[config.mk]
export PLATFORM = asap7
export DESIGN_NAME = trace_replay_engine
export DESIGN_NICKNAME = d
export VERILOG_FILES = /design/src/rtl/trace_pkg.sv /design/src/rtl/sat_counter.sv /design/src/rtl/trace_replay_engine.sv
export SDC_FILE = /design/constraint.sdc
export NUM_CORES = 1
export LEC_CHECK = 0
export ABC_AREA = 1
export BUFFER_PORTS_ARGS = -buffer_cell BUFx3_ASAP7_75t_R
export CORE_MARGIN = 0.5
export CORE_UTILIZATION = 39
export CORNER = WC
export CTS_BUF_LIST = BUFx4_ASAP7_75t_R BUFx8_ASAP7_75t_R
export DETAILED_ROUTE_END_ITERATION = 8
export PLACE_DENSITY = 0.62
export SLEW_MARGIN = 0
export SYNTH_ARGS = -nofsm -noshare
export SYNTH_HDL_FRONTEND = slang
export SYNTH_HIERARCHICAL = 1
export SYNTH_MINIMUM_KEEP_SIZE = 0
export SYNTH_SLANG_ARGS = --single-unit
[constraint.sdc]
# times in ps, capacitances in fF
create_clock -name clk -period 680 [get_ports clk]
set_clock_uncertainty 5 [all_clocks]
set_input_delay 136 -clock clk [delete_from_list [all_inputs] [get_ports clk]]
set_output_delay 136 -clock clk [all_outputs]
set_load 2 [all_outputs]
[src/rtl/trace_pkg.sv]
// -----------------------------------------------------------------------------
// trace_pkg
//   Shared definitions for the trace replay engine: default widths and the
//   FSM state encoding used by trace_replay_engine.
// -----------------------------------------------------------------------------
package trace_pkg;

   // Default widths
   localparam int ADDR_W_DEF   = 32;  // one trace word / cache reference address
   localparam int TRACE_AW_DEF = 16;  // trace memory index width
   localparam int CNT_W_DEF    = 16;  // statistics counter width

   // FSM state encoding
   localparam logic [2:0] ST_IDLE   = 3'd0;
   localparam logic [2:0] ST_FETCH  = 3'd1;
   localparam logic [2:0] ST_SEARCH = 3'd2;
   localparam logic [2:0] ST_UPDATE = 3'd3;
   localparam logic [2:0] ST_DONE   = 3'd4;

endpackage

[src/rtl/sat_counter.sv]
// -----------------------------------------------------------------------------
// sat_counter
//   Saturating up-counter with synchronous clear and increment enable.
//   Once the count reaches all-ones it holds until cleared or reset.
//
// Ports:
//   clk    in   1      system clock, rising edge
//   rst    in   1      asynchronous, active-high reset (count -> 0)
//   clr    in   1      synchronous clear; wins over inc
//   inc    in   1      increment enable
//   count  out  CNT_W  current count
// -----------------------------------------------------------------------------
module sat_counter #(
   parameter int CNT_W = 16
) (
   input  logic             clk,
   input  logic             rst,
   input  logic             clr,
   input  logic             inc,
   output logic [CNT_W-1:0] count
);

   localparam logic [CNT_W-1:0] CNT_ONE = {{(CNT_W-1){1'b0}}, 1'b1};

   // NOTE: sequential state uses non-blocking (<=) so every flop samples the
   // pre-edge values, independent of block ordering.
   always_ff @(posedge clk or posedge rst) begin
      if (rst) begin
         count <= '0;
      end else if (clr) begin
         count <= '0;
      end else if (inc && (count != '1)) begin
         count <= count + CNT_ONE;
      end
   end

endmodule

[src/rtl/trace_replay_engine.sv]
// -----------------------------------------------------------------------------
// trace_replay_engine
//   Replays a trace of reference addresses held in an external memory into a
//   cache using the two-phase search/update protocol, counting references and
//   hits. Each reference takes exactly three cycles: FETCH, SEARCH, UPDATE.
//
// Ports:
//   clk          in   1         system clock, rising edge
//   rst          in   1         asynchronous, active-high reset
//   start        in   1         begin a run (honoured in IDLE / DONE only)
//   abort        in   1         end a run early (honoured in FETCH/SEARCH/UPDATE)
//   trace_len    in   TRACE_AW  references to replay, sampled on accepted start
//   mem_addr     out  TRACE_AW  trace memory index
//   mem_rdata    in   ADDR_W    trace word, valid one cycle after mem_addr changes
//   cache_addr   out  ADDR_W    reference address presented to the cache
//   cache_state  out  1         0 = search phase, 1 = update phase
//   cache_hit    in   1         cache hit indication, sampled in UPDATE
//   ref_count    out  CNT_W     references completed (saturating)
//   hit_count    out  CNT_W     hits observed (saturating)
//   miss_count   out  CNT_W     ref_count - hit_count
//   busy         out  1         high in FETCH, SEARCH, UPDATE
//   done         out  1         high in DONE
// -----------------------------------------------------------------------------
module trace_replay_engine
   import trace_pkg::*;
#(
   parameter int ADDR_W   = ADDR_W_DEF,
   parameter int TRACE_AW = TRACE_AW_DEF,
   parameter int CNT_W    = CNT_W_DEF
) (
   input  logic                clk,
   input  logic                rst,
   input  logic                start,
   input  logic                abort,
   input  logic [TRACE_AW-1:0] trace_len,
   output logic [TRACE_AW-1:0] mem_addr,
   input  logic [ADDR_W-1:0]   mem_rdata,
   output logic [ADDR_W-1:0]   cache_addr,
   output logic                cache_state,
   input  logic                cache_hit,
   output logic [CNT_W-1:0]    ref_count,
   output logic [CNT_W-1:0]    hit_count,
   output logic [CNT_W-1:0]    miss_count,
   output logic                busy,
   output logic                done
);

   localparam logic [TRACE_AW-1:0] IDX_ONE = {{(TRACE_AW-1){1'b0}}, 1'b1};

   logic [2:0]          state;
   logic [TRACE_AW-1:0] index;
   logic [TRACE_AW-1:0] len;

   logic idle_or_done;
   logic accept;
   logic last_ref;
   logic in_update;

   assign idle_or_done = (state == ST_IDLE) || (state == ST_DONE);
   assign busy         = (state == ST_FETCH) || (state == ST_SEARCH) || (state == ST_UPDATE);
   assign done         = (state == ST_DONE);
   assign accept       = start && idle_or_done;
   assign last_ref     = (index == (len - IDX_ONE));
   assign in_update    = (state == ST_UPDATE);

   // A reference is counted on the closing edge of UPDATE, including when
   // abort is asserted in that cycle; a new accepted start clears the counts.
   sat_counter #(.CNT_W(CNT_W)) u_ref_cnt (
      .clk   (clk),
      .rst   (rst),
      .clr   (accept),
      .inc   (in_update),
      .count (ref_count)
   );

   sat_counter #(.CNT_W(CNT_W)) u_hit_cnt (
      .clk   (clk),
      .rst   (rst),
      .clr   (accept),
      .inc   (in_update && cache_hit),
      .count (hit_count)
   );

   // hit_count never exceeds ref_count: both saturate at the same value and
   // hits only ever increment alongside references.
   assign miss_count = ref_count - hit_count;

   always_ff @(posedge clk or posedge rst) begin
      if (rst) begin
         state       <= ST_IDLE;
         index       <= '0;
         len         <= '0;
         mem_addr    <= '0;
         cache_addr  <= '0;
         cache_state <= 1'b0;
      end else begin
         case (state)
            ST_IDLE, ST_DONE: begin
               // start beats abort here; abort is meaningless outside a run.
               if (start) begin
                  len      <= trace_len;
                  index    <= '0;
                  mem_addr <= '0;
                  state    <= (trace_len == '0) ? ST_DONE : ST_FETCH;
               end
            end

            ST_FETCH: begin
               if (abort) begin
                  cache_state <= 1'b0;
                  state       <= ST_DONE;
               end else begin
                  cache_addr  <= mem_rdata;
                  cache_state <= 1'b0;
                  state       <= ST_SEARCH;
               end
            end

            ST_SEARCH: begin
               if (abort) begin
                  cache_state <= 1'b0;
                  state       <= ST_DONE;
               end else begin
                  cache_state <= 1'b1;
                  state       <= ST_UPDATE;
               end
            end

            ST_UPDATE: begin
               cache_state <= 1'b0;
               if (abort || last_ref) begin
                  state <= ST_DONE;
               end else begin
                  index    <= index + IDX_ONE;
                  mem_addr <= index + IDX_ONE;
                  state    <= ST_FETCH;
               end
            end

            // NOTE: a default arm gives every encoding a defined successor so
            // unused codes recover to IDLE instead of locking up.
            default: begin
               cache_state <= 1'b0;
               state       <= ST_IDLE;
            end
         endcase
      end
   end

endmodule

### After elaboration in Yosys (flattened, before gate mapping)

Cells that the tools add are included.

| cells by class | value |
|---|---|
| $add $sub $neg | 5 |
| equal/unequal tests | 9 |
| muxes and demuxes | 15 |
| bitwise gates (word level) | 1 |
| reduce and logical (&&, ||, !) cells | 17 |

Operator list:

| cell | number |
|---|---|
| 2-to-1 mux 16 bit | 6 |
| adder 16 x 1 -> 16 bit (second input constant) | 3 |
| inequality test 16 bit (second input constant) | 2 |
| case mux 16 bit (2 select lines) | 1 |
| == test 16 bit | 1 |
| logical NOT 16 bit | 1 |
| subtractor 16 x 1 -> 16 bit (second input constant) | 1 |
| subtractor 16 bit | 1 |
| 2-to-1 mux 3 bit | 5 |
| case mux 3 bit (4 select lines) | 1 |
| == test 3 x 2 -> 1 bit (second input constant) | 2 |
| nonzero test 2 bit | 3 |
| logical AND 1 bit | 4 |
| logical OR 1 bit | 4 |
| inequality test 2 bit (second input constant) | 2 |
| AND reduction 2 bit | 2 |
| == test 3 x 1 -> 1 bit (second input constant) | 1 |
| == test 3 bit (second input constant) | 1 |
| logical NOT 3 bit | 1 |
| AND reduction 3 bit | 1 |
| case mux 1 bit (2 select lines) | 1 |
| OR reduction 2 bit | 1 |
| 2-to-1 mux 1 bit | 1 |
| NOT 1 bit | 1 |

| storage, ports and cells | value |
|---|---|
| bits in registers | 100 |
| output and inout port bits | 99 |
| word-level logic and storage cells | 54 |

### Longest topological paths before layout

Gate-level depths: netlist of the first run.

| logic depth | value |
|---|---|
| depth after elaboration | 5 |
| mapped depth | 17 |
| mapped depth without buffers | 14 |

### By module

Netlist of the first run, hierarchy kept.

Modules (own cells, without submodules):

| module | instances | cells an instance | area each (um^2) | sequential area each (um^2) |
|---|---|---|---|---|
| trace_replay_engine | 1 | 568 | 73.177 | 25.777 |
| sat_counter | 2 | 147 | 18.706 | 6.065 |

### Least setup slack after synthesis of the first run

Ideal clock, no wire load.

| timing path | value |
|---|---|
| kind | register -> output |
| from | reg u_ref_cnt.count[0] |
| to | out miss_count[14] |
| arrival time | 591.0 ps |
| setup slack | -52.0 ps |
| stages on the path, launching flop included | 14 |
| path buffers | 0 |
| cells stage by stage | DFFASRHQNx1 INVx1 INVx1 NAND2x1 OA21x2 OA22x2 INVx1 FAx1 NAND2x1 AO22x1 OR3x1 OR3x1 NAND2x1 XOR2x2 |

| on the way | value |
|---|---|
| cells in the longest elaborated chain, start to end | 1 |

RTL lines:

| what | line | source |
|---|---|---|
| start, declared | sat_counter.sv:20 | `output logic [CNT_W-1:0] count` |
| start signal, assigned | sat_counter.sv:33 | `count <= count + CNT_ONE;` |
| subtractor 16 bit | trace_replay_engine.sv:86 | `assign miss_count = ref_count - hit_count;` |
| end, declared | trace_replay_engine.sv:43 | `output logic [CNT_W-1:0] miss_count,` |

Every way passes these cells.

### Worst setup path after layout of the first run

Same ends and word-level chain as after synthesis.

==> impl_metrics.toml, run 1 <==
[outcome]
status = "finished with violations"
violations = "negative setup slack"

[yosys]
syn_area_um2 = 111
synthCells = 862
ys_ff_latch = 100
synth_cell_types = 35
synthXorXnorAreaFrac_pct = 7.69
synth_area_per_cell_um2 = 0.128
synth-seq-area-share_pct = 34.3
synth-compound-area-share_pct = 18.4
ys_warn_count = 34
synth-adder-area-share_pct = 0.844
synth-simple-area-share_pct = 29.5
synth_comb_area_leader = "simple AND/OR/NAND/NOR gates"

[drt]
vias = 7988
routed_wl_um = 2320
via_per_inst = 6.22
drt_iter0_drc = 142
drc_errors = 0
drtAntennaViolNets = 0
drtPass1Iterations = 4
wl_per_cell_um = 1.80

[sta]
setup_ws_ps = -96.9
min_period_over_period_pct = 114
finalSetupTns_ps = -601
max_slew_margin_pct = 20.9
drv_slew = 0
rsz0062_at_grt = "yes"
tightest_slew_ps = 253
final_hold_viol_count = 0
max_freq_mhz = 1290
finalSetupViolCount = 9
fin_crit_ps = 777

[placement]
io_buffer_count = 151
gp_congestion = 0.545
dp_worst_setup_slack_ps = -0.423
hpwl_um = 1820

[die]
floorplan.initialDensity_pct = 39.3
dieArea_um2 = 318
fp.dieH_um = 17.8
die_x_um = 17.8
fp.coreArea_um2 = 281
num_rows = 62
ios = 152

[critical_path]
crit_fanout = 2
start_kind = "register"
r2r_slack_ps = 48
required_ps = 539
critPathArrivalTime_ps = 636
setup.worst_path.class = "reg2out"
end_kind = "primary output"
r2r_cells = 14
r2r-end = "index[0]"
reg2reg_from = "len[3]"

[hold_path]
hp-class = "in2reg"
whs_path_depth = 2
hold_path_end = "len[11]"
min_from = "trace_len[11]"

[layout]
syn_to_final_growth_pct = 23.0
layout-drive-gt1-share_pct = 33.9
final_common_cell = "BUFx3"
fin_nets = 1212
n_fill_cell = 1552
final_cell_mix = "BUFx3 (147), INVx1 (131), DFFASRHQNx1 (100), TIEHIx1 (100)"
n_antenna_cell = 0

[global_route]
gr-total-overflow = 0
grt_use_m2_pct = 21.3
grt_max_degree = 47
grt_busiest_layer = "M2"
m4_usage_pct = 2.75
grt_pass1_wl_um = 3730
grtUsagem3_pct = 18.4
grtUsageTotal_pct = 9.09
grt_pass1_vias = 7617

[power_and_ir_drop]
ir_drop_uv = 2860
fin_total_pwr_uw = 861
power.leakage_uw = 1.58
power_density_nw_per_um2 = 6330

[clocking]
clockBufferDepth = 2
cts.sinks = 100
clockRootBuffer = "BUFx4"
insertion_delay_ps = 99
h-tree-depth = 3
numCtsBuffers = 9
clk_pin_slew_ps = 47
tritoncts = "built"

[run]
drv_cap = 0
-- synthesized netlist by cell type --
library cell	n	area share, %
AND2x2	28	2.2
AND3x1	47	3.7
AO21x1	67	5.3
AO221x1	1	0.13
AO22x1	2	0.24
AO31x2	2	0.42
AOI211x1	2	0.32
AOI21x1	41	4.3
BUFx12f	3	0.71
BUFx2	24	1.6
BUFx3	1	0.079
BUFx6f	4	0.53
DFFASRHQNx1	100	34
FAx1	2	0.37
INVx1	143	5.7
INVx2	10	0.53
INVx3	1	0.066
INVx4	1	0.079
MAJx2	4	0.47
NAND2x1	86	6.8
NAND2x2	26	3.4
NAND3x1	23	3.3
NOR2x1	86	6.8
NOR2x2	7	0.92
NOR3x1	7	1.0
OA211x2	2	0.21
OA21x2	8	0.74
OA22x2	1	0.13
OAI21x1	62	6.5
OR2x2	1	0.079
OR3x1	9	0.71
OR4x1	5	0.46
TIEHIx1	3	0.12
XNOR2x2	20	2.9
XOR2x2	33	4.8
-- critical path, cell delays in order (launching register included) --
cell and delay, ps:
DFFASRHQNx1 107, INVx2 22, INVx2 13, NAND2x1 17
OA21x2 35, OA22x2 36, INVx2 14, FAx1 42
NAND2x1 22, AO22x2 42, OR3x1 50, OR3x1 48
NAND2x1 19, XOR2x2 44, BUFx6f 27
-- layer usage --
metal | vias to the layer above | wire, µm | part of all wire [%]
M7 | - | 0 | 0
M6 | 0 | 0 | 0
M5 | 2 | 60 | 2.6
M4 | 71 | 165 | 7.1
M3 | 331 | 1140 | 49
M2 | 4402 | 956 | 41
M1 | 3182 | - | -
-- timing repair --
| action | in CTS | in global routing |
|---|---|---|
| pin swaps | 8 | 9 |
| hold buffers | 0 | 0 |
| setup buffers | 23 | 3 |
| hold endpoints to repair | 0 | 0 |
| resized for setup | 17 | 8 |
| endpoints found under the setup margin | 9 | 10 |
-- kinds of logic after synthesis --
logic type	count (synthesis)
compound gates	188
xor+xnor	53
fa+ha+maj	6
buf+inv	187
flops	100
other cells	3
simple gates	325
-- flip-flops by register name, summed over array words and instances (netlist names) --
name / cells
cache_state: 1
state: 3
index: 16
u_hit_cnt/count: 16
u_ref_cnt/count: 16
len: 16
cache_addr: 32
-- worst max-delay path by stage --
| stage | startpoint | end | slack (ps) | cells past startpoint |
|---|---|---|---|---|
| 6_report | u_ref_cnt/count[0] | miss_count[14] | -97 | 14 |
| 4_1_cts | u_ref_cnt/count[0] | miss_count[14] | -100 | 14 |
| 2_1_floorplan | u_ref_cnt/count[0] | miss_count[14] | -20 | 13 |
| 3_3_place_gp | u_hit_cnt/count[0] | miss_count[14] | 6 | 13 |
| 5_1_grt | u_ref_cnt/count[0] | miss_count[14] | -124 | 14 |
| 3_5_place_dp | u_hit_cnt/count[0] | miss_count[14] | -0.4 | 13 |
-- where the power goes --
part | switching [µW] | internal (µW)
combinational | 293 | 299
clock | 46.1 | 24.6
sequential | 29.1 | 168
total | 368 | 492
-- through the flow --
stage	instances	hold slack [ps]	area, µm²	utilization [%]
2_1_floorplan	959	74.3	115	-
3_3_place_gp	1244	77.2	132	46.8
3_5_place_dp	1244	79.0	132	46.8
4_1_cts	1282	50.8	135	48.2
5_1_grt	1285	46.3	136	48.4
6_report	1285	53.3	136	48.4
-- area by class of cell --
cell class                 instances  area [µm²]  share of cell area (%)
clock buffer                      10        1.09                   0.804
tap                              124        3.62                    2.66
sequential                       100        37.9                    27.9
timing repair buffer             219        19.0                    13.9
inverter                         155        7.22                    5.31
tie                              100        4.37                    3.22
multi-input combinational        572        62.5                    46.0
clock inverter                     5       0.335                   0.247
No activity file was read; power rests on OpenSTA's default activity.
==> inputs of run 2 (changes only) <==
--- a/config.mk
+++ b/config.mk
@@ -8,11 +8,11 @@
 export ABC_AREA = 1
 export BUFFER_PORTS_ARGS = -buffer_cell BUFx3_ASAP7_75t_R
 export CORE_MARGIN = 0.5
-export CORE_UTILIZATION = 39
+export CORE_UTILIZATION = 53
 export CORNER = WC
 export CTS_BUF_LIST = BUFx4_ASAP7_75t_R BUFx8_ASAP7_75t_R
 export DETAILED_ROUTE_END_ITERATION = 8
-export PLACE_DENSITY = 0.62
+export PLACE_DENSITY = 0.79
 export SLEW_MARGIN = 0
 export SYNTH_ARGS = -nofsm -noshare
 export SYNTH_HDL_FRONTEND = slang
==> run 2 against run 1 <==
The flow still finishes with violations (negative setup slack). Global-route usage up 2.5 points. Wire length decreased by 4.1%. Register-to-register slack lost 12 ps.
==> impl_metrics.toml, run 2 (synthesized netlist as in run 1, its figures left out) <==
[outcome]
status = "finished with violations"
violations = "negative setup slack"

[layout]
final_cell_mix = "BUFx3 (151), INVx1 (130), DFFASRHQNx1 (100), TIEHIx1 (100)"
fin_nets = 1221
n_fill_cell = 1127
largest-register = "cache_addr"
largest_register_ffs = 32
final_cells = 1277
n_antenna_cell = 0
syn_to_final_growth_pct = 23.7
final_util_pct = 66.6
layout-drive-gt1-share_pct = 34.5
final_area_um2 = 137
final_common_cell = "BUFx3"

[sta]
max_freq_mhz = 1290
setup_ws_ps = -96.8
hold_ws_ps = 52.2
min_period_over_period_pct = 114
finalSetupViolCount = 10
rsz0062_at_grt = "yes"
fin_crit_ps = 777
drv_slew = 0
max_slew_margin_pct = 14.1
tightest_slew_ps = 275
final_hold_viol_count = 0

[global_route]
grt_max_degree = 55
grt_pass1_vias = 7610
grtUsageTotal_pct = 11.6
gr-total-overflow = 0
grt_pass1_wl_um = 3620

[run]
drv_cap = 0

[drt]
via_per_inst = 6.41
drt_iter0_drc = 130
drtAntennaViolNets = 0
vias = 8187
drtPass1Iterations = 3
routed_wl_um = 2220
drc_errors = 0
wl_per_cell_um = 1.74

[hold_path]
whs_path_depth = 2
hp-class = "in2reg"

[critical_path]
start_kind = "register"
critPathArrivalTime_ps = 636
reg2reg_from = "len[2]"
crit_fanout = 2
path_cells = "INVx2 -> INVx2 -> NAND2x1 -> OA21x2 -> OA22x2 -> INVx2 -> FAx1 -> NAND2x1 -> AO22x2 -> OR3x1 -> OR3x1 -> NAND2x1 -> XOR2x2 -> BUFx6f"
setup.worst_path.class = "reg2out"
end_kind = "primary output"
r2r_slack_ps = 36
timing.critical_path.from = "u_ref_cnt/count[0]"
r2r-end = "index[0]"
cp-endpoint = "miss_count[14]"
max_stage_delay_ps = 106
required_ps = 539
slowest_stage = "DFFASRHQNx1"
r2r_cells = 14

[placement]
place_inst = 1224
hpwl_um = 1730
dp_worst_setup_slack_ps = 13.4
io_buffer_count = 151
gp_congestion = 0.554
place_area_um2 = 131

[die]
num_rows = 53
ios = 152
fp.dieH_um = 15.4
die_x_um = 15.4
fp.coreArea_um2 = 206
dieArea_um2 = 239
floorplan.initialDensity_pct = 53.8

[clocking]
clk_pin_slew_ps = 49
insertion_delay_ps = 100
numCtsBuffers = 9
clockBufferDepth = 2
clockRootBuffer = "BUFx4"
cts.sinks = 100
h-tree-depth = 3
tritoncts = "built"

[power_and_ir_drop]
ir_drop_uv = 4100
power_density_nw_per_um2 = 6380
power.leakage_uw = 1.61
run 2: cell count changes in the layout (fill, tap and decap cells not counted), sizes merged:
| cell | change |
|---|---|
| BUF | +9 |
| CKINVDC | +2 |
| INV | -1 |
run 2: through the flow:
step	TNS (ps)	total power [µW]
after detailed placement	0	745
final	-654	873
after global placement	0	741
after floorplan	-53.6	607
after global routing	-913	906
after CTS	-513	858
run 2: metal layers:
metal	GRT usage (%)	vias to the layer above	wire length [µm]
M7	0	-	0
M6	0	0	0
M5	2.52	0	56
M4	2.72	85	211
M3	24.5	482	1150
M2	26.4	4419	802
M1	-	3201	-
run 2: worst min path at each step:
stage,start,to
floorplan,index[14],index[14]
global placement,index[14],index[14]
detailed placement,index[14],index[14]
CTS,trace_len[10],len[10]
global route,trace_len[10],len[10]
finish,trace_len[10],len[10]
run 2: area by class of cell:
type                            count  area [µm²]  share of cell area (%)
Multi-Input combinational cell    572        62.5                    45.7
Sequential cell                   100        37.9                    27.7
Timing Repair Buffer              228        19.6                    14.4
Inverter                          155        7.20                    5.26
Tie cell                          100        4.37                    3.20
Tap cell                          106        3.09                    2.26
Clock inverter                      6        1.09                   0.799
Clock buffer                       10        1.02                   0.746
run 2: repair_timing:
action | CTS | global route
hold buffers | 0 | 0
setup endpoints to repair | 10 | 10
setup buffers | 31 | 6
resized for setup | 21 | 6
pin swaps | 9 | 9
run 2: worst max-delay path, delay by kind of cell, from the launching register on:
family                     cells  cell delay, ps
adders and majority gates      1              41
DFF                            1             106
buffers and inverters          4              76
and+or+nand+nor                5             160
AOI/OAI and AO/OA              3             111
xor gates and xnor gates       1              44
run 2: where the power goes:
group	total, µW	leakage, µW	internal, µW	switching (µW)
clock	78.0	0.0282	26.2	51.8
combinational	596	1.37	301	293
sequential	199	0.207	168	30.3
total	873	1.61	496	375
==> inputs of run 3 (changes only) <==
==> constraint.sdc (replaced) <==
# times in ps, capacitances in fF
create_clock -name clk -period 680 [get_ports clk]
set_clock_uncertainty 5 [all_clocks]
set_input_delay 68 -clock clk [delete_from_list [all_inputs] [get_ports clk]]
set_output_delay 68 -clock clk [all_outputs]
set_load 2 [all_outputs]
==> run 3 against run 2 <==
The flow still finishes with violations (negative setup slack). Global-route usage up 0.074 points. Wire length up 0.63%. Utilization up 0.19 points. Critical path type unchanged. Flip-flop and latch count unchanged.
==> impl_metrics.toml, run 3 (synthesized netlist as in run 1, its figures left out) <==
[outcome]
status = "finished with violations"
violations = "negative setup slack"

[sta]
rsz0062_at_grt = "yes"
drv_slew = 0
hold_ws_ps = 2.97
final_hold_viol_count = 0
setup_ws_ps = -41.9
max_freq_mhz = 1390
max_slew_margin_pct = 23.1
tightest_slew_ps = 246
finalSetupViolCount = 4
min_period_over_period_pct = 106
fin_crit_ps = 722

[placement]
gp_congestion = 0.566
hpwl_um = 1710
io_buffer_count = 151
place_area_um2 = 130
place_inst = 1204

[global_route]
grtUsagem3_pct = 25.0
grt_busiest_layer = "M2"
grt_pass1_wl_um = 3670
grtUsageTotal_pct = 11.6
m4_usage_pct = 2.87
grt_max_degree = 50
grt_pass1_vias = 7762
grt_use_m2_pct = 26.0
gr-total-overflow = 0

[layout]
final_common_cell = "BUFx3"
largest_register_ffs = 32
final_util_pct = 66.8
final_cell_mix = "BUFx3 (148), INVx1 (136), DFFASRHQNx1 (100), TIEHIx1 (100)"
n_fill_cell = 1101
multi_input_area_um2 = 62.4
final_cells = 1288
n_antenna_cell = 0
final_area_um2 = 137
fin_nets = 1232
layout-drive-gt1-share_pct = 34.4
largest-register = "cache_addr"
seq_area_um2 = 37.9
syn_to_final_growth_pct = 24.1

[drt]
wl_per_cell_um = 1.74
via_per_inst = 6.43
drtAntennaViolNets = 0
routed_wl_um = 2240
vias = 8279
drtPass1Iterations = 2
drt_iter0_drc = 133
drc_errors = 0

[die]
ios = 152
floorplan.initialDensity_pct = 53.8
die_x_um = 15.4
dieArea_um2 = 239
fp.dieH_um = 15.4
fp.coreArea_um2 = 206
num_rows = 53

[clocking]
numCtsBuffers = 9
insertion_delay_ps = 102
clk_pin_slew_ps = 50
cts.sinks = 100
h-tree-depth = 3
tritoncts = "built"
clockRootBuffer = "BUFx4"
clockBufferDepth = 2

[critical_path]
critPathArrivalTime_ps = 649
setup.worst_path.class = "reg2out"
reg2reg_from = "len[2]"
start_kind = "register"
required_ps = 607
r2r-end = "index[0]"
r2r_cells = 14
r2r_slack_ps = 35
crit_fanout = 3
end_kind = "primary output"

[hold_path]
hp-class = "in2async"

[power_and_ir_drop]
power_density_nw_per_um2 = 6110
power.leakage_uw = 1.57
ir_drop_uv = 3450
fin_total_pwr_uw = 838

[run]
drv_cap = 0
[run 3: cell types whose count changed in the layout (fill, tap and decap cells not counted), moves of 2 or more]
cell,change
BUFx2,+19
INVx1,+6
INVx2,-6
BUFx6f,-4
BUFx3,-3
INVx4,-2
INVx6,+2
[run 3: per-stage QoR]
stage               TNS, ps  setup slack, ps
finish                 -132            -41.9
global route           -260            -69.7
CTS                    -130            -41.2
detailed placement        0             39.5
global placement          0             46.3
floorplan                 0             16.0
[run 3: area by class of cell]
cell class | instances | share of cell area [%]
Multi-Input combinational cell | 572 | 45.4
Sequential cell | 100 | 27.6
Timing Repair Buffer | 239 | 14.6
Inverter | 155 | 5.18
Tie cell | 100 | 3.19
Tap cell | 106 | 2.25
Clock inverter | 7 | 1.02
Clock buffer | 9 | 0.669
[run 3: worst max path at each step]
stage,end,slack (ps),depth (start not counted),startpoint
2_1_floorplan,miss_count[14],16,13,u_ref_cnt/count[0]
3_3_place_gp,miss_count[14],46,13,u_hit_cnt/count[0]
3_5_place_dp,miss_count[14],39,13,u_hit_cnt/count[0]
4_1_cts,miss_count[10],-41,14,u_ref_cnt/count[0]
5_1_grt,miss_count[14],-70,14,u_ref_cnt/count[0]
6_report,miss_count[12],-42,14,u_ref_cnt/count[0]
[run 3: where the power goes]
part	total (µW)	internal [µW]	switching, µW
Sequential	201	168	32.4
Combinational	558	274	282
Clock	79.2	25.4	53.8
Total	838	468	369
[run 3: repair_timing]
item / CTS / global route
resized for setup: 10 / 2
hold buffers: 48 / 0
setup endpoints to repair: 7 / 6
endpoints found under the hold margin: 48 / 0
pin swaps: 5 / 3
setup buffers: 13 / 7
cloned: 0 / 0
[run 3: layer usage]
layer	routed length, µm	share of wire [%]
M2	804	36
M6	0	0
M7	0	0
M3	1180	53
M4	202	9.0
M5	49	2.2
[run 3: worst max-delay path, stage by stage, from the launching register on]
cell and delay (ps):
DFFASRHQNx1 103, INVx1 27, INVx1 18, NAND2x1 23
OA21x2 34, OA22x2 37, INVx2 14, FAx1 41
NAND2x1 23, AO22x2 42, OR3x1 49, NAND2x1 30
AO21x1 35, XOR2x2 44, BUFx6f 28
